Note: the PDK is modified. The flow below ran on IHP SG13G2 with a modified .lib file, in which the cells' delays, pin capacitances and power were randomly rescaled. The results are therefore not those of the original IHP SG13G2. The other PDK files (.lef, .gds, wire RC) are unchanged.

<file path="src/rtl/ps2_key_tracker_if.sv">
// Signal bundle between the PS/2 pins, the key tracker and the seven-segment display stage.
interface ps2_key_tracker_if #(
  parameter int unsigned CNT_W = 8
);
  logic             ps2_clk;
  logic             ps2_dat;
  logic [7:0]       key_code;
  logic             is_press;
  logic [CNT_W-1:0] count;
  logic             byte_vld;
  logic             frame_err;

  modport master (
    input  ps2_clk, ps2_dat,
    output key_code, is_press, count, byte_vld, frame_err
  );

  modport slave (
    output ps2_clk, ps2_dat,
    input  key_code, is_press, count, byte_vld, frame_err
  );
endinterface

</file>
<file path="src/rtl/ps2_key_tracker.sv">
// PS/2 keyboard receiver: synchronises the pins, deserialises 11-bit frames and tracks make/break state.
// Build option: define PS2_PARITY_CHECK_EN to reject frames whose parity bit is not odd.
module ps2_key_tracker #(
  parameter int unsigned TIMEOUT_CYC = 50000,
  parameter int unsigned CNT_W       = 8
) (
  input  logic               clk,
  input  logic               clrn,
  ps2_key_tracker_if.master  bus
);

  localparam int unsigned TO_W   = $clog2(TIMEOUT_CYC + 1);
  localparam int unsigned IDX_W  = 4;
  localparam logic [7:0]  B_EXT  = 8'hE0;
  localparam logic [7:0]  B_BRK  = 8'hF0;
`ifdef PS2_PARITY_CHECK_EN
  localparam bit          PAR_EN = 1'b1;
`else
  localparam bit          PAR_EN = 1'b0;
`endif

  typedef enum logic {S_MAKE, S_BREAK} state_e;

  logic [2:0]       clk_sync_q, clk_sync_d;
  logic [2:0]       dat_sync_q, dat_sync_d;
  logic [IDX_W-1:0] idx_q, idx_d;
  logic [9:0]       shift_q, shift_d;
  logic [TO_W-1:0]  to_q, to_d;
  logic             pend_vld_q, pend_vld_d;
  logic             pend_err_q, pend_err_d;
  logic [7:0]       pend_byte_q, pend_byte_d;
  state_e           state_q, state_d;
  logic [7:0]       key_q, key_d;
  logic             press_q, press_d;
  logic [CNT_W-1:0] cnt_q, cnt_d;
  logic             byte_vld_q, byte_vld_d;
  logic             frame_err_q, frame_err_d;

  logic             fall_c;
  logic             dat_c;
  logic             parity_ok_c;

  always_ff @(posedge clk or negedge clrn) begin
    if (!clrn) begin
      clk_sync_q  <= '0;
      dat_sync_q  <= '0;
      idx_q       <= '0;
      shift_q     <= '0;
      to_q        <= '0;
      pend_vld_q  <= 1'b0;
      pend_err_q  <= 1'b0;
      pend_byte_q <= '0;
      state_q     <= S_MAKE;
      key_q       <= '0;
      press_q     <= 1'b0;
      cnt_q       <= '0;
      byte_vld_q  <= 1'b0;
      frame_err_q <= 1'b0;
    end else begin
      clk_sync_q  <= clk_sync_d;
      dat_sync_q  <= dat_sync_d;
      idx_q       <= idx_d;
      shift_q     <= shift_d;
      to_q        <= to_d;
      pend_vld_q  <= pend_vld_d;
      pend_err_q  <= pend_err_d;
      pend_byte_q <= pend_byte_d;
      state_q     <= state_d;
      key_q       <= key_d;
      press_q     <= press_d;
      cnt_q       <= cnt_d;
      byte_vld_q  <= byte_vld_d;
      frame_err_q <= frame_err_d;
    end
  end

  always_comb begin
    clk_sync_d  = {clk_sync_q[1:0], bus.ps2_clk};
    dat_sync_d  = {dat_sync_q[1:0], bus.ps2_dat};
    idx_d       = idx_q;
    shift_d     = shift_q;
    to_d        = to_q;
    pend_vld_d  = 1'b0;
    pend_err_d  = 1'b0;
    pend_byte_d = pend_byte_q;
    state_d     = state_q;
    key_d       = key_q;
    press_d     = press_q;
    cnt_d       = cnt_q;
    byte_vld_d  = 1'b0;
    frame_err_d = 1'b0;

    fall_c      = (clk_sync_q[2:1] == 2'b10);
    dat_c       = dat_sync_q[2];
    parity_ok_c = !PAR_EN || (^shift_q[9:1]);

    // Deserialiser: bit 10 is the stop bit, checked live rather than stored
    if (fall_c) begin
      to_d = '0;
      if (idx_q == IDX_W'(10)) begin
        idx_d = '0;
        if (!shift_q[0] && dat_c && parity_ok_c) begin
          pend_vld_d  = 1'b1;
          pend_byte_d = shift_q[8:1];
        end else begin
          pend_err_d  = 1'b1;
        end
      end else begin
        shift_d[idx_q] = dat_c;
        idx_d          = idx_q + IDX_W'(1);
      end
    end else if (idx_q != '0) begin
      to_d = to_q + TO_W'(1);
      if (to_d == TO_W'(TIMEOUT_CYC)) begin
        idx_d = '0;
      end
    end

    // Key state machine, one cycle behind the stop-bit sample
    if (pend_err_q) begin
      frame_err_d = 1'b1;
    end else if (pend_vld_q) begin
      byte_vld_d = 1'b1;
      unique case (state_q)
        S_MAKE: begin
          if (pend_byte_q == B_BRK) begin
            state_d = S_BREAK;
          end else if (pend_byte_q != B_EXT && !(press_q && pend_byte_q == key_q)) begin
            key_d   = pend_byte_q;
            press_d = 1'b1;
            cnt_d   = cnt_q + CNT_W'(1);
          end
        end
        S_BREAK: begin
          if (pend_byte_q != B_BRK && pend_byte_q != B_EXT) begin
            if (pend_byte_q == key_q) begin
              press_d = 1'b0;
            end
            state_d = S_MAKE;
          end
        end
        default: state_d = S_MAKE;
      endcase
    end
  end

  assign bus.key_code  = key_q;
  assign bus.is_press  = press_q;
  assign bus.count     = cnt_q;
  assign bus.byte_vld  = byte_vld_q;
  assign bus.frame_err = frame_err_q;

endmodule

</file>
<file path="src/flat_wrapper.sv">
// flat-port wrapper written by rule: the top's interface ports become plain ports
module ps2_key_tracker_flat 
#(
  parameter int unsigned TIMEOUT_CYC = 50000,
  parameter int unsigned CNT_W       = 8
)
  (clk, clrn, bus_ps2_clk, bus_ps2_dat, bus_key_code, bus_is_press, bus_count, bus_byte_vld, bus_frame_err);
  ps2_key_tracker_if #(.CNT_W(CNT_W)) bus_i ();
  input  logic clk;
  input  logic clrn;
  input wire logic [$bits(bus_i.ps2_clk)-1:0] bus_ps2_clk;
  input wire logic [$bits(bus_i.ps2_dat)-1:0] bus_ps2_dat;
  output wire logic [$bits(bus_i.key_code)-1:0] bus_key_code;
  output wire logic [$bits(bus_i.is_press)-1:0] bus_is_press;
  output wire logic [$bits(bus_i.count)-1:0] bus_count;
  output wire logic [$bits(bus_i.byte_vld)-1:0] bus_byte_vld;
  output wire logic [$bits(bus_i.frame_err)-1:0] bus_frame_err;
  assign bus_i.ps2_clk = bus_ps2_clk;
  assign bus_i.ps2_dat = bus_ps2_dat;
  assign bus_key_code = bus_i.key_code;
  assign bus_is_press = bus_i.is_press;
  assign bus_count = bus_i.count;
  assign bus_byte_vld = bus_i.byte_vld;
  assign bus_frame_err = bus_i.frame_err;
  ps2_key_tracker #(.TIMEOUT_CYC(TIMEOUT_CYC), .CNT_W(CNT_W)) u_core (.clk(clk), .clrn(clrn), .bus(bus_i));
endmodule
</file>
<file path="config.mk">
export PLATFORM = ihp-sg13g2
export DESIGN_NAME = ps2_key_tracker_flat
export DESIGN_NICKNAME = d
export VERILOG_FILES = /design/src/rtl/ps2_key_tracker_if.sv /design/src/rtl/ps2_key_tracker.sv /design/src/flat_wrapper.sv
export SDC_FILE = /design/constraint.sdc
export NUM_CORES = 1
export LEC_CHECK = 0
export BUFFER_PORTS_ARGS = -buffer_cell sg13g2_buf_2
export CAP_MARGIN = 15
export CORE_UTILIZATION = 55
export DETAILED_ROUTE_END_ITERATION = 8
export LIB_FILES = /design/modified/sg13g2_stdcell_typ_1p20V_25C.lib
export PLACE_DENSITY = 0.77
export REMOVE_ABC_BUFFERS = 1
export SLEW_MARGIN = 0
export SYNTH_ARGS = -nofsm -noshare
export SYNTH_HDL_FRONTEND = slang
export SYNTH_SLANG_ARGS = --single-unit
</file>
<file path="constraint.sdc">
create_clock -name clk -period 1.33 [get_ports clk]
set_input_delay 0.266 -clock clk [delete_from_list [all_inputs] [get_ports clk]]
set_output_delay 0.266 -clock clk [all_outputs]
set_load 0.02 [all_outputs]
</file>
<file path="ihp-sg13g2_excerpts/config.mk">
# From ihp-sg13g2/config.mk (excerpt)
# A value set with ?= is a default, which the design's own settings replace.
export DONT_USE_CELLS += \
sg13g2_lgcp_1 \
sg13g2_sighold \
sg13g2_slgcp_1 \
sg13g2_dfrbp_2
export CORE_MARGIN ?= 17.5
export PLACE_DENSITY ?= 0.65
export MIN_ROUTING_LAYER    ?= Metal2
export MAX_ROUTING_LAYER    ?= Metal5
</file>
<file path="ihp-sg13g2_excerpts/tech.lef">
# From ihp-sg13g2/lef/sg13g2_tech.lef (excerpt)
LAYER Metal1
  TYPE ROUTING ;
  DIRECTION HORIZONTAL ;
  PITCH 0.42 ;
  WIDTH 0.16 ;
END Metal1
LAYER Metal2
  TYPE ROUTING ;
  DIRECTION VERTICAL ;
  PITCH 0.48 ;
  WIDTH 0.20 ;
END Metal2
LAYER Metal3
  TYPE ROUTING ;
  DIRECTION HORIZONTAL ;
  PITCH 0.42 ;
  WIDTH 0.20 ;
END Metal3
LAYER Metal4
  TYPE ROUTING ;
  DIRECTION VERTICAL ;
  PITCH 0.48 ;
  WIDTH 0.20 ;
END Metal4
LAYER Metal5
  TYPE ROUTING ;
  DIRECTION HORIZONTAL ;
  PITCH 0.42 ;
  WIDTH 0.20 ;
END Metal5
# From ihp-sg13g2/lef/sg13g2_stdcell.lef (excerpt)
SITE CoreSite
  CLASS CORE ;
  SIZE 0.48 BY 3.78 ;
END CoreSite
</file>
<file path="ihp-sg13g2_excerpts/setRC.tcl">
# From ihp-sg13g2/setRC.tcl (excerpt)
# Resistance in kohm and capacitance in pF, per um of wire. Final timing uses extracted values instead.
set_layer_rc -layer Metal2 -resistance 2.53519E-03 -capacitance 1.69121E-04
set_layer_rc -layer Metal3 -resistance 1.54329E-03 -capacitance 1.82832E-04
set_layer_rc -layer Metal4 -resistance 6.31424E-04 -capacitance 1.66454E-04
set_layer_rc -layer Metal5 -resistance 6.84051E-04 -capacitance 8.57431E-05
set_wire_rc -signal -resistance 2.07259E-03 -capacitance 1.73072E-04
set_wire_rc -clock -resistance 2.48603E-03 -capacitance 1.44812E-04
</file>
<file path="ihp-sg13g2_excerpts/modified/cells.lib">
/* modified .lib (not the original values) */
/* An excerpt, not the whole library; the values are the modified ones that the flow read. Cells:
   for some kinds of gate, the type with the most total area after synthesis of run 1. It also
   covers part of the worst setup path after synthesis of run 1. Some of that path's arcs have their
   delay table, with only the index points near the path's slews and loads. Of an arc's conditions,
   only those that set its delay on the path are kept. Further tables are examples, with their first
   few index points only. Everything else is left out. */
/* /design/modified/sg13g2_stdcell_typ_1p20V_25C.lib (modified) */
library (sg13g2_stdcell_typ_1p20V_25C) {
  delay_model : table_lookup;
  capacitive_load_unit (1,pf);
  leakage_power_unit : "1pW";
  time_unit : "1ns";
  voltage_unit : "1V";
  nom_voltage : 1.2;
  power_lut_template (POWER_7x7ds1) {
    variable_1 : input_transition_time;
    variable_2 : total_output_net_capacitance;
  }
  lu_table_template (TIMING_DELAY_7x7ds1) {
    variable_1 : input_net_transition;
    variable_2 : total_output_net_capacitance;
  }
  power_lut_template (passive_POWER_7x1ds1) {
    variable_1 : input_transition_time;
  }
  cell (sg13g2_a21oi_1) {
    area : 9.072;
    cell_leakage_power : 114.477;
    pin (Y) {
      direction : "output";
      function : "!((A1*A2)+B1)";
      timing () {
        related_pin : "A1";
        timing_sense : negative_unate;
        timing_type : combinational;
        cell_rise (TIMING_DELAY_7x7ds1) {
          index_1 ("0.0186, 0.0966");
          index_2 ("0.001, 0.0234, 0.039");
          values ( \
            "0.0464411, 0.176916, 0.266049", \
            "0.0719213, 0.20905, 0.298603" \
          );
        }
      }
    }
    pin (A1) {
      direction : "input";
      capacitance : 0.0036167;
      rise_capacitance : 0.0035831;
      fall_capacitance : 0.0036503;
    }
    pin (A2) {
      direction : "input";
      capacitance : 0.00365939;
      rise_capacitance : 0.00371498;
      fall_capacitance : 0.00360379;
    }
    pin (B1) {
      direction : "input";
      capacitance : 0.00345395;
      rise_capacitance : 0.00353856;
      fall_capacitance : 0.00336935;
    }
  }
  cell (sg13g2_and2_1) {
    area : 9.072;
    cell_leakage_power : 163.756;
    pin (X) {
      direction : "output";
      function : "(A*B)";
      timing () {
        related_pin : "A";
        timing_sense : positive_unate;
        timing_type : combinational;
        cell_rise (TIMING_DELAY_7x7ds1) {
          index_1 ("0.0186, 0.0966, 0.174");
          index_2 ("0.001, 0.0234");
          values ( \
            "0.079557, 0.162098", \
            "0.118185, 0.201894", \
            "0.143533, 0.228234" \
          );
        }
      }
    }
    pin (A) {
      direction : "input";
      capacitance : 0.00256799;
      rise_capacitance : 0.00256981;
      fall_capacitance : 0.00256615;
    }
    pin (B) {
      direction : "input";
      capacitance : 0.00256148;
      rise_capacitance : 0.00261539;
      fall_capacitance : 0.00250757;
    }
  }
  cell (sg13g2_buf_1) {
    area : 7.2576;
    cell_leakage_power : 154.444;
    pin (X) {
      direction : "output";
      function : "A";
    }
    pin (A) {
      direction : "input";
      capacitance : 0.00258026;
      rise_capacitance : 0.00261371;
      fall_capacitance : 0.00254682;
    }
  }
  cell (sg13g2_buf_4) {
    area : 14.5152;
    pin (X) {
      direction : "output";
      function : "A";
      timing () {
        related_pin : "A";
        timing_sense : positive_unate;
        timing_type : combinational;
        cell_fall (TIMING_DELAY_7x7ds1) {
          index_1 ("0.0186, 0.0966, 0.174");
          index_2 ("0.001, 0.0936");
          values ( \
            "0.0643179, 0.130445", \
            "0.10284, 0.170007", \
            "0.128261, 0.197576" \
          );
        }
      }
    }
    pin (A) {
      direction : "input";
      capacitance : 0.00422045;
      rise_capacitance : 0.00439949;
      fall_capacitance : 0.00404143;
    }
  }
  cell (sg13g2_dfrbpq_1) {
    area : 48.9888;
    cell_leakage_power : 617.724;
    pin (Q) {
      direction : "output";
      function : "IQ";
      timing () {
        related_pin : "CLK";
        timing_sense : non_unate;
        timing_type : rising_edge;
        cell_fall (TIMING_DELAY_7x7ds1) {
          index_1 ("0.0186, 0.0966, 0.174");
          index_2 ("0.001, 0.0234, 0.039");
          values ( \
            "0.135771, 0.184024, 0.214483", \
            "0.168867, 0.217231, 0.247811", \
            "0.191116, 0.239454, 0.270001" \
          );
        }
      }
    }
    pin (CLK) {
      direction : "input";
      capacitance : 0.00321283;
      rise_capacitance : 0.00344445;
      fall_capacitance : 0.00294261;
      internal_power () {
        rise_power (passive_POWER_7x1ds1) {
          index_1 ("0.0186, 0.0966");
          values ( \
            "0.00740136, 0.00714254" \
          );
        }
      }
    }
    pin (D) {
      direction : "input";
      capacitance : 0.00164676;
      rise_capacitance : 0.00163505;
      fall_capacitance : 0.00165848;
    }
    pin (RESET_B) {
      direction : "input";
      capacitance : 0.00590053;
      rise_capacitance : 0.00591204;
      fall_capacitance : 0.00589092;
    }
    ff (IQ,IQN) {
      clear : "RESET_B'";
      clocked_on : "CLK";
      next_state : "D";
    }
  }
  cell (sg13g2_inv_1) {
    area : 5.4432;
    cell_leakage_power : 77.4939;
    pin (Y) {
      direction : "output";
      function : "!(A)";
      timing () {
        related_pin : "A";
        timing_sense : negative_unate;
        timing_type : combinational;
        cell_rise (TIMING_DELAY_7x7ds1) {
          index_1 ("0.0186, 0.0966");
          index_2 ("0.001, 0.0234, 0.039");
          values ( \
            "0.0148066, 0.0611258, 0.0922586", \
            "0.02868, 0.0917129, 0.124086" \
          );
        }
      }
    }
    pin (A) {
      direction : "input";
      capacitance : 0.0030395;
      rise_capacitance : 0.00309435;
      fall_capacitance : 0.00298465;
    }
  }
  cell (sg13g2_mux2_1) {
    area : 18.144;
    cell_leakage_power : 285.753;
    pin (X) {
      direction : "output";
      function : "(!S*A0)+(S*A1)";
      timing () {
        related_pin : "S";
        timing_sense : negative_unate;
        timing_type : combinational;
        when : "(A0 * !A1)";
        cell_fall (TIMING_DELAY_7x7ds1) {
          index_1 ("0.0186, 0.0966");
          index_2 ("0.001, 0.0234");
          values ( \
            "0.099797, 0.147372", \
            "0.123834, 0.171358" \
          );
        }
      }
      internal_power () {
        related_pin : "S";
        rise_power (POWER_7x7ds1) {
          index_1 ("0.0186, 0.0966");
          index_2 ("0.001, 0.0234, 0.039");
          values ( \
            "0.00816909, 0.00851163, 0.00853638", \
            "0.00808689, 0.00841206, 0.00846462" \
          );
        }
      }
    }
    pin (A0) {
      direction : "input";
      capacitance : 0.00266933;
      rise_capacitance : 0.00271009;
      fall_capacitance : 0.00262856;
    }
    pin (A1) {
      direction : "input";
      capacitance : 0.00276923;
      rise_capacitance : 0.00280982;
      fall_capacitance : 0.00272863;
    }
    pin (S) {
      direction : "input";
      capacitance : 0.0048483;
      rise_capacitance : 0.00489273;
      fall_capacitance : 0.00480387;
    }
  }
  cell (sg13g2_nand2_1) {
    area : 7.2576;
    cell_leakage_power : 144.617;
    pin (Y) {
      direction : "output";
      function : "!(A*B)";
    }
    pin (A) {
      direction : "input";
      capacitance : 0.00323224;
      rise_capacitance : 0.00327896;
      fall_capacitance : 0.00318553;
    }
    pin (B) {
      direction : "input";
      capacitance : 0.00333549;
      rise_capacitance : 0.00346755;
      fall_capacitance : 0.00320342;
    }
  }
  cell (sg13g2_nand4_1) {
    area : 10.8864;
    pin (Y) {
      direction : "output";
      function : "!(A*B*C*D)";
      timing () {
        related_pin : "D";
        timing_sense : negative_unate;
        timing_type : combinational;
        cell_fall (TIMING_DELAY_7x7ds1) {
          index_1 ("0.0966, 0.174");
          index_2 ("0.001, 0.0234, 0.039");
          values ( \
            "0.0848593, 0.226188, 0.322058", \
            "0.09867, 0.24448, 0.34077" \
          );
        }
      }
    }
    pin (A) {
      direction : "input";
      capacitance : 0.00321555;
      rise_capacitance : 0.00325077;
      fall_capacitance : 0.00318033;
    }
    pin (B) {
      direction : "input";
      capacitance : 0.00337158;
      rise_capacitance : 0.00347982;
      fall_capacitance : 0.00326333;
    }
    pin (C) {
      direction : "input";
      capacitance : 0.00339256;
      rise_capacitance : 0.00351503;
      fall_capacitance : 0.00327009;
    }
    pin (D) {
      direction : "input";
      capacitance : 0.00335926;
      rise_capacitance : 0.00349582;
      fall_capacitance : 0.00322271;
    }
  }
  cell (sg13g2_nor2_1) {
    area : 7.2576;
    cell_leakage_power : 99.5082;
    pin (Y) {
      direction : "output";
      function : "!(A+B)";
    }
    pin (A) {
      direction : "input";
      capacitance : 0.00270621;
      rise_capacitance : 0.00268084;
      fall_capacitance : 0.00273157;
    }
    pin (B) {
      direction : "input";
      capacitance : 0.00259796;
      rise_capacitance : 0.00266357;
      fall_capacitance : 0.00253235;
    }
  }
  cell (sg13g2_nor4_1) {
    area : 10.8864;
    pin (Y) {
      direction : "output";
      function : "!(A+B+C+D)";
      timing () {
        related_pin : "A";
        timing_sense : negative_unate;
        timing_type : combinational;
        cell_rise (TIMING_DELAY_7x7ds1) {
          index_1 ("0.0186, 0.0966");
          index_2 ("0.001, 0.0234");
          values ( \
            "0.112394, 0.371124", \
            "0.136926, 0.396413" \
          );
        }
      }
    }
    pin (A) {
      direction : "input";
      capacitance : 0.00265821;
      rise_capacitance : 0.00262764;
      fall_capacitance : 0.00268877;
    }
    pin (B) {
      direction : "input";
      capacitance : 0.00267267;
      rise_capacitance : 0.00266454;
      fall_capacitance : 0.00268079;
    }
    pin (C) {
      direction : "input";
      capacitance : 0.00264537;
      rise_capacitance : 0.00265769;
      fall_capacitance : 0.00263305;
    }
    pin (D) {
      direction : "input";
      capacitance : 0.00252101;
      rise_capacitance : 0.00260277;
      fall_capacitance : 0.00243925;
    }
  }
  cell (sg13g2_o21ai_1) {
    area : 9.072;
    cell_leakage_power : 178.562;
    pin (Y) {
      direction : "output";
      function : "!((A1+A2)*B1)";
      timing () {
        related_pin : "A1";
        timing_sense : negative_unate;
        timing_type : combinational;
        cell_rise (TIMING_DELAY_7x7ds1) {
          index_1 ("0.0186, 0.0966, 0.174");
          index_2 ("0.001, 0.0234");
          values ( \
            "0.062831, 0.210209", \
            "0.0896274, 0.24067", \
            "0.107051, 0.266739" \
          );
        }
      }
    }
    pin (A1) {
      direction : "input";
      capacitance : 0.00323669;
      rise_capacitance : 0.00332561;
      fall_capacitance : 0.00314776;
    }
    pin (A2) {
      direction : "input";
      capacitance : 0.00320698;
      rise_capacitance : 0.00338644;
      fall_capacitance : 0.00302751;
    }
    pin (B1) {
      direction : "input";
      capacitance : 0.00308124;
      rise_capacitance : 0.00316764;
      fall_capacitance : 0.00299485;
    }
  }
  cell (sg13g2_or4_1) {
    area : 14.5152;
    cell_leakage_power : 126.591;
    pin (X) {
      direction : "output";
      function : "(A+B+C+D)";
      timing () {
        related_pin : "A";
        timing_sense : positive_unate;
        timing_type : combinational;
        cell_rise (TIMING_DELAY_7x7ds1) {
          index_1 ("0.0186, 0.0966, 0.174");
          index_2 ("0.001, 0.0234, 0.039");
          values ( \
            "0.048636, 0.0987775, 0.130591", \
            "0.0796536, 0.129685, 0.161509", \
            "0.101087, 0.152008, 0.183716" \
          );
        }
      }
    }
    pin (A) {
      direction : "input";
      capacitance : 0.00261373;
      rise_capacitance : 0.00262703;
      fall_capacitance : 0.00260043;
    }
    pin (B) {
      direction : "input";
      capacitance : 0.00252212;
      rise_capacitance : 0.00255757;
      fall_capacitance : 0.00248668;
    }
    pin (C) {
      direction : "input";
      capacitance : 0.00248903;
      rise_capacitance : 0.00254052;
      fall_capacitance : 0.00243755;
    }
    pin (D) {
      direction : "input";
      capacitance : 0.00240611;
      rise_capacitance : 0.00251144;
      fall_capacitance : 0.00230079;
    }
  }
  cell (sg13g2_xor2_1) {
    area : 14.5152;
    cell_leakage_power : 181.121;
    pin (X) {
      direction : "output";
      function : "(A^B)";
      timing () {
        related_pin : "B";
        timing_sense : positive_unate;
        timing_type : combinational;
        when : "!A";
        cell_fall (TIMING_DELAY_7x7ds1) {
          index_1 ("0.0186, 0.0966, 0.174");
          index_2 ("0.001, 0.0234");
          values ( \
            "0.0680102, 0.119176", \
            "0.0942295, 0.146609", \
            "0.112084, 0.165781" \
          );
        }
      }
      internal_power () {
        related_pin : "B";
        rise_power (POWER_7x7ds1) {
          index_1 ("0.0186, 0.0966");
          index_2 ("0.001, 0.0234");
          values ( \
            "0.00467558, 0.00440008", \
            "0.00421705, 0.00418052" \
          );
        }
      }
    }
    pin (A) {
      direction : "input";
      capacitance : 0.00488348;
      rise_capacitance : 0.0049416;
      fall_capacitance : 0.00482535;
    }
    pin (B) {
      direction : "input";
      capacitance : 0.00436527;
      rise_capacitance : 0.00443425;
      fall_capacitance : 0.00429628;
    }
  }
}
</file>
Results with the modified .lib:
* After elaboration in Yosys (flattened, before gate mapping)
Index checks and enable logic that the tools add are counted.
** Cells by class
- $add $sub $neg :: 3
- Magnitude comparators :: 2
- Equal/unequal tests :: 11
- Muxes and demuxes :: 26
- Bitwise gates (word level) :: 4
- Reductions and logical operators :: 16
** Operator list (count)
- 16-bit two-way mux :: 2
- 16-bit by 1-bit adder with 16-bit output, second input constant :: 1
- 16-bit equality test, second input constant :: 1
- 1-bit two-way mux :: 16
- 4-bit two-way mux :: 4
- 8-bit != test, second input constant :: 2
- 10-bit bitwise mux :: 1
- 8-bit by 1-bit adder with 8-bit output, second input constant :: 1
- 8-bit equality test :: 1
- 8-bit equality test, second input constant :: 1
- 2-bit != test, second input constant :: 3
- 2-bit AND reduction :: 3
- 6-bit AND reduction :: 1
- 1-bit logical AND :: 5
- 4-bit by 5-bit less-than comparator with 1-bit output, second input constant :: 1
- 5-bit AND reduction :: 1
- 4-bit by 1-bit adder with 4-bit output, second input constant :: 1
- 1-bit demux with 4-bit select :: 1
- 4-bit equality test, second input constant :: 1
- 4-bit by 1-bit >= comparator with 1-bit output, second input constant :: 1
- 1-bit inverter :: 4
- 1-bit one-hot mux with 2 select lines :: 2
- 2-bit nonzero test :: 2
- 4-bit nonzero test :: 1
- other kinds (4) :: 5
** Storage, ports and cells
- Register bits :: 66
- Bits of input ports :: 4
- Output and inout bits :: 19
- Logic and storage cells :: 76

* Longest topological paths before layout
Gate-level depths: netlist of run 1.
- Word-level depth :: 7
- Gate-level depth with buffers :: 6
- Depth with buffers taken out :: 5

* Worst setup path after synthesis of run 1
Ideal clock, no wire load.
- Kind :: reg2reg
- Start :: register u_core.key_q[4], in the netlist u_core.bus.key_code[4]
- End :: register u_core.key_q[0], in the netlist u_core.bus.key_code[0]
- Library setup time :: 0.105 ns
- Arrival time :: 0.890 ns
- Required time :: 1.225 ns
- Path slack :: 0.335 ns
- Stages on the path, launching flop included :: 7
- Path buffers :: 1
- Period minus slack after synthesis :: 0.995 ns
- Path through :: dfrbpq_1 > xor2_1 > nor4_1 > nand4_1 > buf_4 > nand2_2 > mux2_1
** On the way
- Word-level cells in the longest chain between the ends :: 5
** Ends and longest elaborated chain
- start: declaration :: RTL line ps2_key_tracker.sv:33 : logic [7:0] key_q, key_d;
- start signal: assignment :: RTL line ps2_key_tracker.sv:69 : key_q <= key_d;
- 8-bit equality test :: RTL line ps2_key_tracker.sv:128 : end else if (pend_byte_q != B_EXT && !(press_q && pend_byte_q == key_q)) begin
- 1-bit logical AND :: RTL line ps2_key_tracker.sv:128
- 1-bit logical NOT :: RTL line ps2_key_tracker.sv:128
- 1-bit logical AND :: RTL line ps2_key_tracker.sv:128
- 5-bit AND reduction (no source line)
No other way between the ends.
A chain may end at the register's enable or synchronous reset.

* Final worst setup path of run 1
- Start :: register u_core.idx_q[3]
- End :: register u_core.pend_byte_q[0]
** On the way
- Word-level cells in the longest chain between the ends :: 2
** Ends and longest elaborated chain
- start: declaration :: RTL line ps2_key_tracker.sv:26 : logic [IDX_W-1:0] idx_q, idx_d;
- start signal: assignment :: RTL line ps2_key_tracker.sv:62 : idx_q <= idx_d;
- 4-bit equality test :: RTL line ps2_key_tracker.sv:100 : if (idx_q == IDX_W'(10)) begin
- 3-bit AND reduction (no source line)
- end signal: assignment :: RTL line ps2_key_tracker.sv:67 : pend_byte_q <= pend_byte_d;
- end: declaration :: RTL line ps2_key_tracker.sv:31 : logic [7:0] pend_byte_q, pend_byte_d;
No other way between the ends.

* Cells and area after synthesis of run 1, for the excerpt's cell types
** Instances and area
- dfrbpq_1 :: count 65, area 3184.3 um^2
- mux2_1 :: count 16, area 290.3 um^2
- xor2_1 :: count 17, area 246.8 um^2
- nand2_1 :: count 23, area 166.9 um^2
- nor2_1 :: count 22, area 159.7 um^2
- o21ai_1 :: count 16, area 145.2 um^2
- nand4_1 :: count 7, area 76.2 um^2
- and2_1 :: count 7, area 63.5 um^2
- inv_1 :: count 7, area 38.1 um^2
- a21oi_1 :: count 4, area 36.3 um^2
- nor4_1 :: count 2, area 21.8 um^2
- buf_1 :: count 2, area 14.5 um^2
- buf_4 :: count 1, area 14.5 um^2
- or4_1 :: count 1, area 14.5 um^2
- types not in the excerpt (14) :: count 62, area 718.4 um^2
- total :: count 252, area 5190.9 um^2

* Cell delays on the worst setup path before layout of run 1
Ideal clock, no wire load.
** Launch
- Kind :: reg2reg
- Clock arrival at the launching flip-flop :: 0.0000 ns
** Arc by arc
- dfrbpq_1 :: pins CLK->Q, edge in and out rise->fall, slew at the input 0.0000 ns, load capacitance 0.0270 pF, arc delay 0.1832 ns, output arrival 0.1832 ns
- xor2_1 :: pins B->X, edge in and out fall->fall, slew at the input 0.0787 ns, load capacitance 0.0027 pF, arc delay 0.0922 ns, output arrival 0.2753 ns
- nor4_1 :: pins A->Y, edge in and out fall->rise, slew at the input 0.0439 ns, load capacitance 0.0070 pF, arc delay 0.1894 ns, output arrival 0.4647 ns
- nand4_1 :: pins D->Y, edge in and out rise->fall, slew at the input 0.1734 ns, load capacitance 0.0040 pF, arc delay 0.1184 ns, output arrival 0.5831 ns
- buf_4 :: pins A->X, edge in and out fall->fall, slew at the input 0.0730 ns, load capacitance 0.0289 pF, arc delay 0.1113 ns, output arrival 0.6944 ns
- nand2_2 :: pins B->Y, edge in and out fall->rise, slew at the input 0.0394 ns, load capacitance 0.0435 pF, arc delay 0.0754 ns, output arrival 0.7698 ns
- mux2_1 :: pins S->X, edge in and out rise->fall, slew at the input 0.0804 ns, load capacitance 0.0017 pF, arc delay 0.1202 ns, output arrival 0.8900 ns
** End of the path
- Arrival time :: 0.8900 ns
- Required time :: 1.2252 ns
- Path slack :: 0.3352 ns

Results with the modified .lib:
==> impl_metrics.py, run 1 <==
metrics = {
    "synthesis": {
        "ys_warn_count": 1,
        "ys_ff_latch": 65,
        "synth_area_um2": 5191,
        "netlist-cell-type-count": 28,
        "syn_inst": 252,
        "syn_area_per_cell_um2": 20.60,
        "yosysSeqAreaShare_pct": 61.34,
    },
    "clocking": {
        "postCtsSetupRepairBufs": 0,
        "cts_root_buffer": "buf_4",
        "cts_buffer_depth": 2,
        "path_clk_slew_ns": 0.04,
        "numClockSinks": 65,
        "cts_buffers": 17,
        "h-tree-depth": 4,
        "clk_latency_ns": 0.36,
        "cts_tree": "done",
    },
    "pwr": {
        "pwr-share-seq_pct": 53.1,
        "leakagePower_nw": 278.0,
        "p_int_mw": 3.020,
        "p_sw_mw": 1.040,
        "ir_drop_uv": 4386,
        "power_density_nw_per_um2": 671.0,
        "p_comb_share_pct": 11.1,
        "power_mw": 4.060,
        "p_sw_share_pct": 25.61,
        "p_clk_share_pct": 35.8,
    },
    "global_route": {
        "gr-usage-metal3_pct": 8.771,
        "antenna_found_initial": 0,
        "grt_use_metal2_pct": 16.58,
        "grtUsagemetal4_pct": 0,
        "grt_pass1_wl_mm": 11.77,
        "busiest_layer": "Metal2",
        "grt_max_degree": 17,
        "grt_pass1_vias": 1945,
        "grtUsageTotal_pct": 6.088,
        "grt_overflow": 0,
    },
    "timing": {
        "slew_viol_final": 0,
        "finalSetupViolCount": 0,
        "post-route-period-util_pct": 86.71,
        "fmax_mhz": 867.1,
        "tns_ns": 0,
        "period_needed_ns": 1.153,
        "drv_fanout": 1,
        "slew-limit-headroom_pct": 87.97,
        "rsz0062_at_grt": "false",
        "worstMarginPinSlew_ns": 0.3018,
        "fin_skew_ns": 0.004617,
        "finalHoldViolations": 0,
        "whs_ns": 0.1398,
    },
    "cells_and_area": {
        "fin_util_pct": 66.37,
        "multi_input_comb_area_um2": 1931,
        "fill_cells": 417,
        "area_delta_synth_final_pct": 16.57,
        "antenna_cells": 0,
        "final_cell_mix": "dfrbpq_1 (65), nand2_1 (23), buf_2 (23)",
        "layout-drive-gt1-share_pct": 14.33,
        "ff_latch_area_um2": 3184,
        "nNetsFinal": 319,
        "mostFrequentLayoutCell": "dfrbpq_1",
    },
    "drt": {
        "vias_per_cell": 5.820,
        "num_vias": 1909,
        "drtAntennaViolNets": 0,
        "avgRoutedWirePerCell_um": 21.27,
        "drc_errors": 0,
        "drt_wl_total_mm": 6.976,
        "drtIter0Drc": 167,
        "firstDrtPassIters": 4,
    },
    "placement": {
        "dp_hpwl_mm": 5.196,
        "io_buffer_count": 22,
        "gp_congestion": 0.4580,
    },
    "worst_setup_path": {
        "startpoint_type": "register",
        "path_cells": "nor2b_1, nand3_1, nor3_1, buf_1, mux2_2",
        "max_stage_delay_ns": 0.25,
        "setup.worst_path.start": "u_core.idx_q[3]",
        "r2r_start": "u_core.idx_q[3]",
        "end_kind": "register",
        "crit_slowest_cell": "buf_1",
        "setup.worst_path.class": "reg2reg",
        "arrival_ns": 1.41,
        "cp.required_ns": 1.59,
        "cp_max_fo": 8,
    },
    "die": {
        "design.core.area_um2": 9117,
        "die_area_um2": 17460,
        "io_pins": 23,
        "die_y_um": 132.2,
        "start_util_pct": 56.94,
        "taps": 0,
        "die_x_um": 132.2,
        "fp-row-count": 25,
    },
    "min_path": {
        "hp-class": "in2async",
    },
    "run_status": {
        "violations": "max-fanout violations",
        "status": "finished, violations left",
    },
    "job": {
        "max_cap_viol_count": 0,
    },
}
final cells by class:
class,instances,share of cell area [%]
multi-input cells,176,31.90
repair buffers,48,7.017
flip-flops and latches,65,52.62
clock buffers,17,6.477
clock inverters,15,1.349
inverters,7,0.6297
sequential cells by signal, summed over array words and instances, names as in the netlist, 3 cells and up:
register,count
u_core.pend_byte_q,8
u_core.dat_sync_q,3
u_core.to_q,16
u_core.clk_sync_q,3
u_core.bus.count,8
u_core.bus.key_code,8
u_core.shift_q,9
u_core.idx_q,4
cell families (layout without fill, tap and decap cells):
| group | Yosys count | count (layout) | share of synthesized area, % |
|---|---|---|---|
| AND/OR/NAND/NOR | 105 | 105 | 18.39 |
| flip-flops | 65 | 65 | 61.34 |
| buffers and inverters | 11 | 87 | 1.468 |
| AO/OA/AOI/OAI | 23 | 23 | 4.158 |
| multiplexers | 17 | 17 | 5.977 |
| XOR/XNOR | 31 | 31 | 8.668 |
layer usage:
layer / part of all wire [%] / wire length, um / vias to the layer above
Metal4: 1.5 / 102 / 2
Metal2: 58 / 4064 / 822
Metal3: 40 / 2802 / 30
Metal5: 0.10 / 7 / -
Metal1: - / - / 1055
what timing repair did:
item,CTS,global route
endpoints found under the hold margin,2,0
gates resized for setup,0,0
hold buffers,2,0
synthesized netlist by cell type (all sizes together):
library cell  instances  area (um^2)
or2                   1        9.072
mux2                 17        310.3
dfrbpq               65         3184
xnor2                14        203.2
and4                  1        14.52
a22oi                 2        21.70
nor2                 22        159.7
buf                   4        38.10
nor3                  6        54.43
xor2                 17        246.8
nand3                17        154.2
nor2b                 7        63.50
nand2                24        177.8
inv                   7        38.10
nand4                 7        76.20
o21ai                16        145.2
nor4                  6        108.9
or4                   1        14.52
and2                  7        63.50
a21o                  1        12.70
nand3b                1        12.70
nand2b                5        45.36
a21oi                 4        36.29
critical path, delay by kind of cell, from the launching register on:
kind | cells | cell delay [ns]
buffers and inverters | 1 | 0.25
flip-flops | 1 | 0.22
multiplexers | 1 | 0.16
AND/OR/NAND/NOR | 3 | 0.41
power by group through the flow:
stage | Sequential [mW] | Clock [mW] | Combinational (mW)
finish | 2.16 | 1.45 | 0.450
global route | 2.18 | 1.58 | 0.513
CTS | 2.16 | 1.48 | 0.450
detailed placement | 2.18 | 0 | 0.444
global placement | 2.17 | 0 | 0.425
floorplan | 2.16 | 0 | 0.282
worst paths after layout:
| kind | endpoint | slack (ns) | depth (start not counted) |
|---|---|---|---|
| max | u_core.pend_byte_q[0] | 0.18 | 5 |
| min | u_core.to_q[12] | 0.14 | 1 |
| max reg2reg | u_core.pend_byte_q[0] | 0.18 | 5 |
| min reg2reg | u_core.dat_sync_q[1] | 0.17 | 0 |
| max in group asynchronous | u_core.bus.count[3] | 0.78 | 3 |
| min in group clk | u_core.dat_sync_q[1] | 0.17 | 0 |
stage by stage:
stage	setup WS (ns)	area, um^2	cells
after floorplan	-0.08942	5153	248
after global placement	0.2396	5545	294
after detailed placement	0.2014	5545	294
after CTS	0.1886	6051	328
after global routing	0.08572	6051	328
final	0.1767	6051	328
Power figures use the tool's default switching activity.
==> run 2: changes to the inputs <==
Settings changed: CORE_ASPECT_RATIO from default to 1.75.
Results with the modified .lib:
==> run 2 against run 1 <==
Against the previous run: the flow still finishes with violations (max-fanout violations); clock skew grew 0.0016 ns; power grew 0.20%; combinational power grew 2%; sequential power is essentially flat; count of clock-buffer cells in the layout is the same; setup slack lost 0.0052 ns; clock power is essentially flat; global-route usage grew 0.56 points; first-iteration DRC count shrank 40%; sequential share of layout area grew 0.14 points; flip-flop and latch count is the same; critical endpoint unchanged.
==> impl_metrics.py, run 2 (synthesis results as in run 1) <==
metrics = {
    "timing": {
        "whs_ns": 0.1464,
        "fmax_mhz": 863.2,
        "slew-limit-headroom_pct": 88.15,
        "worstMarginPinSlew_ns": 0.2970,
        "post-route-period-util_pct": 87.11,
        "finalSetupViolCount": 0,
        "drv_fanout": 1,
        "period_needed_ns": 1.159,
        "finalHoldViolations": 0,
        "slew_viol_final": 0,
        "rsz0062_at_grt": "false",
        "fin_skew_ns": 0.006198,
        "postLayoutSetupSlackWorst_ns": 0.1715,
    },
    "clocking": {
        "numClockSinks": 65,
        "path_clk_slew_ns": 0.04,
        "cts_buffer_depth": 2,
        "cts_buffers": 17,
        "h-tree-depth": 4,
        "cts_tree": "done",
        "postCtsSetupRepairBufs": 0,
        "clk_latency_ns": 0.36,
        "cts_root_buffer": "buf_4",
        "cts-resized-gates": 0,
        "cts_hold_buf": 2,
    },
    "pwr": {
        "ir_drop_uv": 3362,
        "power_density_nw_per_um2": 674.2,
        "p_clk_share_pct": 35.7,
        "p_sw_mw": 1.049,
        "p_sw_share_pct": 25.79,
        "leakagePower_nw": 273.9,
        "p_comb_share_pct": 11.3,
        "pwr-share-seq_pct": 53.0,
        "p_int_mw": 3.019,
    },
    "die": {
        "taps": 0,
        "design.core.area_um2": 9101,
        "fp-row-count": 33,
        "die_y_um": 163.5,
        "die_x_um": 108.4,
        "start_util_pct": 57.04,
        "io_pins": 23,
        "die_area_um2": 17730,
    },
    "drt": {
        "firstDrtPassIters": 4,
        "vias_per_cell": 6.064,
        "drt_wl_total_mm": 7.629,
        "num_vias": 1977,
        "avgRoutedWirePerCell_um": 23.40,
        "drtIter0Drc": 100,
        "drtAntennaViolNets": 0,
        "drc_errors": 0,
    },
    "run_status": {
        "violations": "max-fanout violations",
        "status": "finished, violations left",
    },
    "global_route": {
        "antenna_found_initial": 0,
        "grt_overflow": 0,
        "grt_pass1_vias": 1945,
        "grtUsageTotal_pct": 6.648,
        "grt_max_degree": 17,
        "grt_pass1_wl_mm": 12.67,
    },
    "cells_and_area": {
        "layout-drive-gt1-share_pct": 15.64,
        "multi_input_comb_area_um2": 1931,
        "top_regs": "u_core.to_q: 16 flops, u_core.shift_q: 9 flops",
        "area_delta_synth_final_pct": 16.25,
        "nNetsFinal": 317,
        "mostFrequentLayoutCell": "dfrbpq_1",
        "antenna_cells": 0,
        "final_cell_mix": "dfrbpq_1 (65), buf_2 (27), nand2_1 (23)",
        "ff_latch_area_um2": 3184,
        "largest_reg_flops": 16,
        "fill_cells": 431,
        "largest-register": "u_core.to_q",
    },
    "worst_setup_path": {
        "r2r_start": "u_core.idx_q[3]",
        "max_stage_delay_ns": 0.24,
        "crit_buf_inv": 1,
        "cp.required_ns": 1.59,
        "path_cells": "nor2b_1, nand3_1, nor3_1, buf_1, mux2_2",
        "end_kind": "register",
        "startpoint_type": "register",
        "setup.worst_path.class": "reg2reg",
        "worst-r2r-setup-slack_ns": 0.17,
        "worst-path-stages": 5,
        "r2r_end": "u_core.pend_byte_q[0]",
        "cp_max_fo": 8,
        "cp_top_family": "simple AND/OR/NAND/NOR gates",
        "crit_slowest_cell": "buf_1",
        "arrival_ns": 1.42,
        "worstRegToRegCells": 5,
    },
    "placement": {
        "dp_hpwl_mm": 5.709,
        "io_buffer_count": 22,
        "gp_congestion": 0.4660,
        "dpl_worst_slack_ns": 0.1581,
    },
    "min_path": {
        "hp-class": "in2async",
    },
    "job": {
        "max_cap_viol_count": 0,
    },
}
-- run 2: changes by cell type in the layout (fill, tap and decap cells not counted) --
cell   delta
buf_4     +1
buf_8     -1
buf_1     -6
buf_2     +4
-- run 2: area by class of cell --
| type | count | area share, % |
|---|---|---|
| Sequential cell | 65 | 52.77 |
| Multi-Input combinational cell | 176 | 31.99 |
| Timing Repair Buffer | 46 | 6.765 |
| Clock buffer | 17 | 6.494 |
| Clock inverter | 15 | 1.353 |
| Inverter | 7 | 0.6314 |
-- run 2: worst register-to-register path, stage by stage, from the launching register on --
cell and delay [ns]:
dfrbpq_1 0.22, nor2b_1 0.21, nand3_1 0.11, nor3_1 0.11, buf_1 0.24, mux2_2 0.17
-- run 2: layer usage --
metal	up-vias	track usage (%)	wire [um]
Metal5	-	0	0
Metal4	0	0.1391	399
Metal3	73	7.779	2548
Metal2	855	20.73	4681
Metal1	1049	-	-
-- run 2: per-stage QoR --
step                      std cells  power, mW  setup TNS (ns)  instance area [um^2]  util [%]
after floorplan                 248      2.442         -0.6330                  5153         -
after global placement          292      2.606               0                  5528     60.75
after detailed placement        292      2.632               0                  5528     60.75
after CTS                       326      4.112               0                  6035     66.31
after global routing            326      4.277               0                  6035     66.31
final                           326      4.069               0                  6035     66.31
-- run 2: worst max path at each step --
| stage | from | end |
|---|---|---|
| after floorplan | u_core.clk_sync_q[2] | u_core.pend_byte_q[0] |
| after global placement | u_core.idx_q[3] | u_core.pend_byte_q[0] |
| after detailed placement | u_core.idx_q[3] | u_core.pend_byte_q[0] |
| after CTS | u_core.idx_q[3] | u_core.pend_byte_q[0] |
| after global routing | u_core.idx_q[3] | u_core.pend_byte_q[0] |
| final | u_core.idx_q[3] | u_core.pend_byte_q[0] |
-- run 2: power by group through the flow --
stage	Combinational (mW)	Clock [mW]	Sequential (mW)
after floorplan	0.282	0	2.16
after global placement	0.438	0	2.17
after detailed placement	0.455	0	2.18
after CTS	0.462	1.49	2.16
after global routing	0.525	1.57	2.19
final	0.458	1.45	2.16
==> run 3: changes to the inputs <==
==> constraint.sdc (replaced) <==
create_clock -name clk -period 1.33 [get_ports clk]
set_input_delay 0.0665 -clock clk [delete_from_list [all_inputs] [get_ports clk]]
set_output_delay 0.0665 -clock clk [all_outputs]
set_load 0.02 [all_outputs]
Results with the modified .lib:
==> run 3 against run 2 <==
Against the previous run: global-route usage is 0.15 points higher; the flow still finishes with violations (max-fanout violations); register-to-register slack lost 0.02 ns; non-clock buffer count up 1; utilization up 0.080 points; critical path depth grew 1; sequential power about the same; sequential share of layout area fell by 0.063 points; clock power is essentially flat; via count down 3.5%; setup slack got worse by 0.023 ns.
==> impl_metrics.py, run 3 (synthesis results as in run 1) <==
metrics = {
    "min_path": {
        "worstHoldStart": "u_core.clk_sync_q[0]",
        "hp-class": "reg2reg",
    },
    "placement": {
        "dp_hpwl_mm": 5.848,
        "dpl_worst_slack_ns": 0.1679,
        "placedCellCount": 292,
        "io_buffer_count": 22,
        "gp_congestion": 0.4644,
        "place_area_um2": 5519,
    },
    "pwr": {
        "power_density_nw_per_um2": 674.8,
        "power_mw": 4.077,
        "ir_drop_uv": 4662,
        "leakagePower_nw": 273.6,
    },
    "global_route": {
        "grt_max_degree": 17,
        "antenna_found_initial": 0,
        "grt_pass1_wl_mm": 12.74,
        "grt_overflow": 0,
        "grtUsageTotal_pct": 6.799,
        "grt_pass1_vias": 1895,
    },
    "timing": {
        "fin_skew_ns": 0.004842,
        "slew-limit-headroom_pct": 88.44,
        "drv_fanout": 1,
        "slew_viol_final": 0,
        "finalHoldViolations": 0,
        "period_needed_ns": 1.181,
        "rsz0062_at_grt": "false",
        "fmax_mhz": 846.4,
        "finalSetupViolCount": 0,
        "postLayoutSetupSlackWorst_ns": 0.1485,
        "post-route-period-util_pct": 88.83,
        "worstMarginPinSlew_ns": 0.2898,
    },
    "clocking": {
        "cts_root_buffer": "buf_4",
        "numClockSinks": 65,
        "clk_latency_ns": 0.36,
        "h-tree-depth": 4,
        "path_clk_slew_ns": 0.03,
        "cts_buffer_depth": 2,
        "cts-resized-gates": 0,
        "cts_buffers": 17,
        "cts_tree": "done",
    },
    "drt": {
        "drtIter0Drc": 98,
        "drtAntennaViolNets": 0,
        "wl_metal2_mm": 4.968,
        "route.metal3.wl_mm": 2.400,
        "drc_errors": 0,
        "firstDrtPassIters": 4,
        "drt_wl_total_mm": 7.731,
        "avgRoutedWirePerCell_um": 23.64,
        "num_vias": 1907,
        "vias_per_cell": 5.832,
        "wl_metal4_um": 362,
    },
    "worst_setup_path": {
        "startpoint_type": "register",
        "r2r_start": "u_core.pend_byte_q[4]",
        "cp_common_cell": "nand4_1",
        "max_stage_delay_ns": 0.23,
        "path_cells": "xor2_1, nor4_1, nand4_1, buf_1, nand4_1, xnor2_1",
        "arrival_ns": 1.43,
        "setup.worst_path.start": "u_core.pend_byte_q[4]",
        "setup.worst_path.class": "reg2reg",
        "worst-r2r-setup-slack_ns": 0.15,
        "crit_slowest_cell": "nor4_1",
        "end_kind": "register",
        "cp.required_ns": 1.58,
        "cp_max_fo": 7,
    },
    "die": {
        "io_pins": 23,
        "die_x_um": 108.4,
        "die_area_um2": 17730,
        "die_y_um": 163.5,
        "design.core.area_um2": 9101,
        "start_util_pct": 57.04,
        "taps": 0,
        "fp-row-count": 33,
    },
    "run_status": {
        "violations": "max-fanout violations",
        "status": "finished, violations left",
    },
    "cells_and_area": {
        "largest_reg_flops": 16,
        "top_regs": "u_core.to_q: 16 flops, u_core.shift_q: 9 flops",
        "fin_util_pct": 66.39,
        "antenna_cells": 0,
        "mostFrequentLayoutCell": "dfrbpq_1",
        "final_cell_mix": "dfrbpq_1 (65), buf_2 (26), nand2_1 (23)",
        "largest-register": "u_core.to_q",
        "layout-drive-gt1-share_pct": 14.98,
        "finalInstanceArea_um2": 6042,
        "nNetsFinal": 318,
        "area_delta_synth_final_pct": 16.39,
        "fill_cells": 428,
        "stdcell_count": 327,
    },
    "job": {
        "max_cap_viol_count": 0,
    },
}
==> run 3: changes by cell type in the layout (fill, tap and decap cells not counted), sizes merged <==
cell and change:
dlygate4sd3 +1
==> run 3: final timing paths <==
check / to / cells past startpoint
max: u_core.bus.count[7] / 6
min: u_core.clk_sync_q[1] / 0
max reg2reg: u_core.bus.count[7] / 6
min reg2reg: u_core.clk_sync_q[1] / 0
max in group asynchronous: u_core.to_q[1] / 4
min in group asynchronous: u_core.shift_q[8] / 2
==> run 3: report_power, final <==
group	switching, mW	internal [mW]
clock	0.619	0.838
combinational	0.290	0.168
sequential	0.148	2.01
==> run 3: per-stage QoR <==
step	hold slack [ns]	setup TNS [ns]
4_1_cts	0.1642	0
3_5_place_dp	0.1564	0
5_1_grt	0.1661	0
6_report	0.1707	0
2_1_floorplan	0.09486	-0.6330
3_3_place_gp	0.1560	0
==> run 3: final cells by class <==
type | count | area [um^2] | area share [%]
timing repair buffer | 47 | 415.5 | 6.877
inverter | 7 | 38.10 | 0.6306
clock inverter | 15 | 81.65 | 1.351
sequential | 65 | 3184 | 52.70
multi-input combinational | 176 | 1931 | 31.95
clock buffer | 17 | 391.9 | 6.486
==> run 3: worst max-delay path: cells and delay by family (launching register included) <==
kind	cells	cell delay (ns)
flip-flops	1	0.18
buffers and inverters	1	0.20
XOR/XNOR	2	0.17
AND/OR/NAND/NOR	3	0.51
==> run 3: repair_timing <==
item / CTS / global route
setup buffers: 0 / 0
hold buffers: 3 / 0
hold endpoints to repair: 6 / 0
==> run 3: per-layer routing <==
metal | global-route usage [%] | vias to the layer above | part of all wire [%]
Metal1 | - | 1052 | -
Metal2 | 21.95 | 811 | 64
Metal3 | 7.224 | 44 | 31
Metal4 | 0.4174 | 0 | 4.7
Metal5 | 0 | - | 0
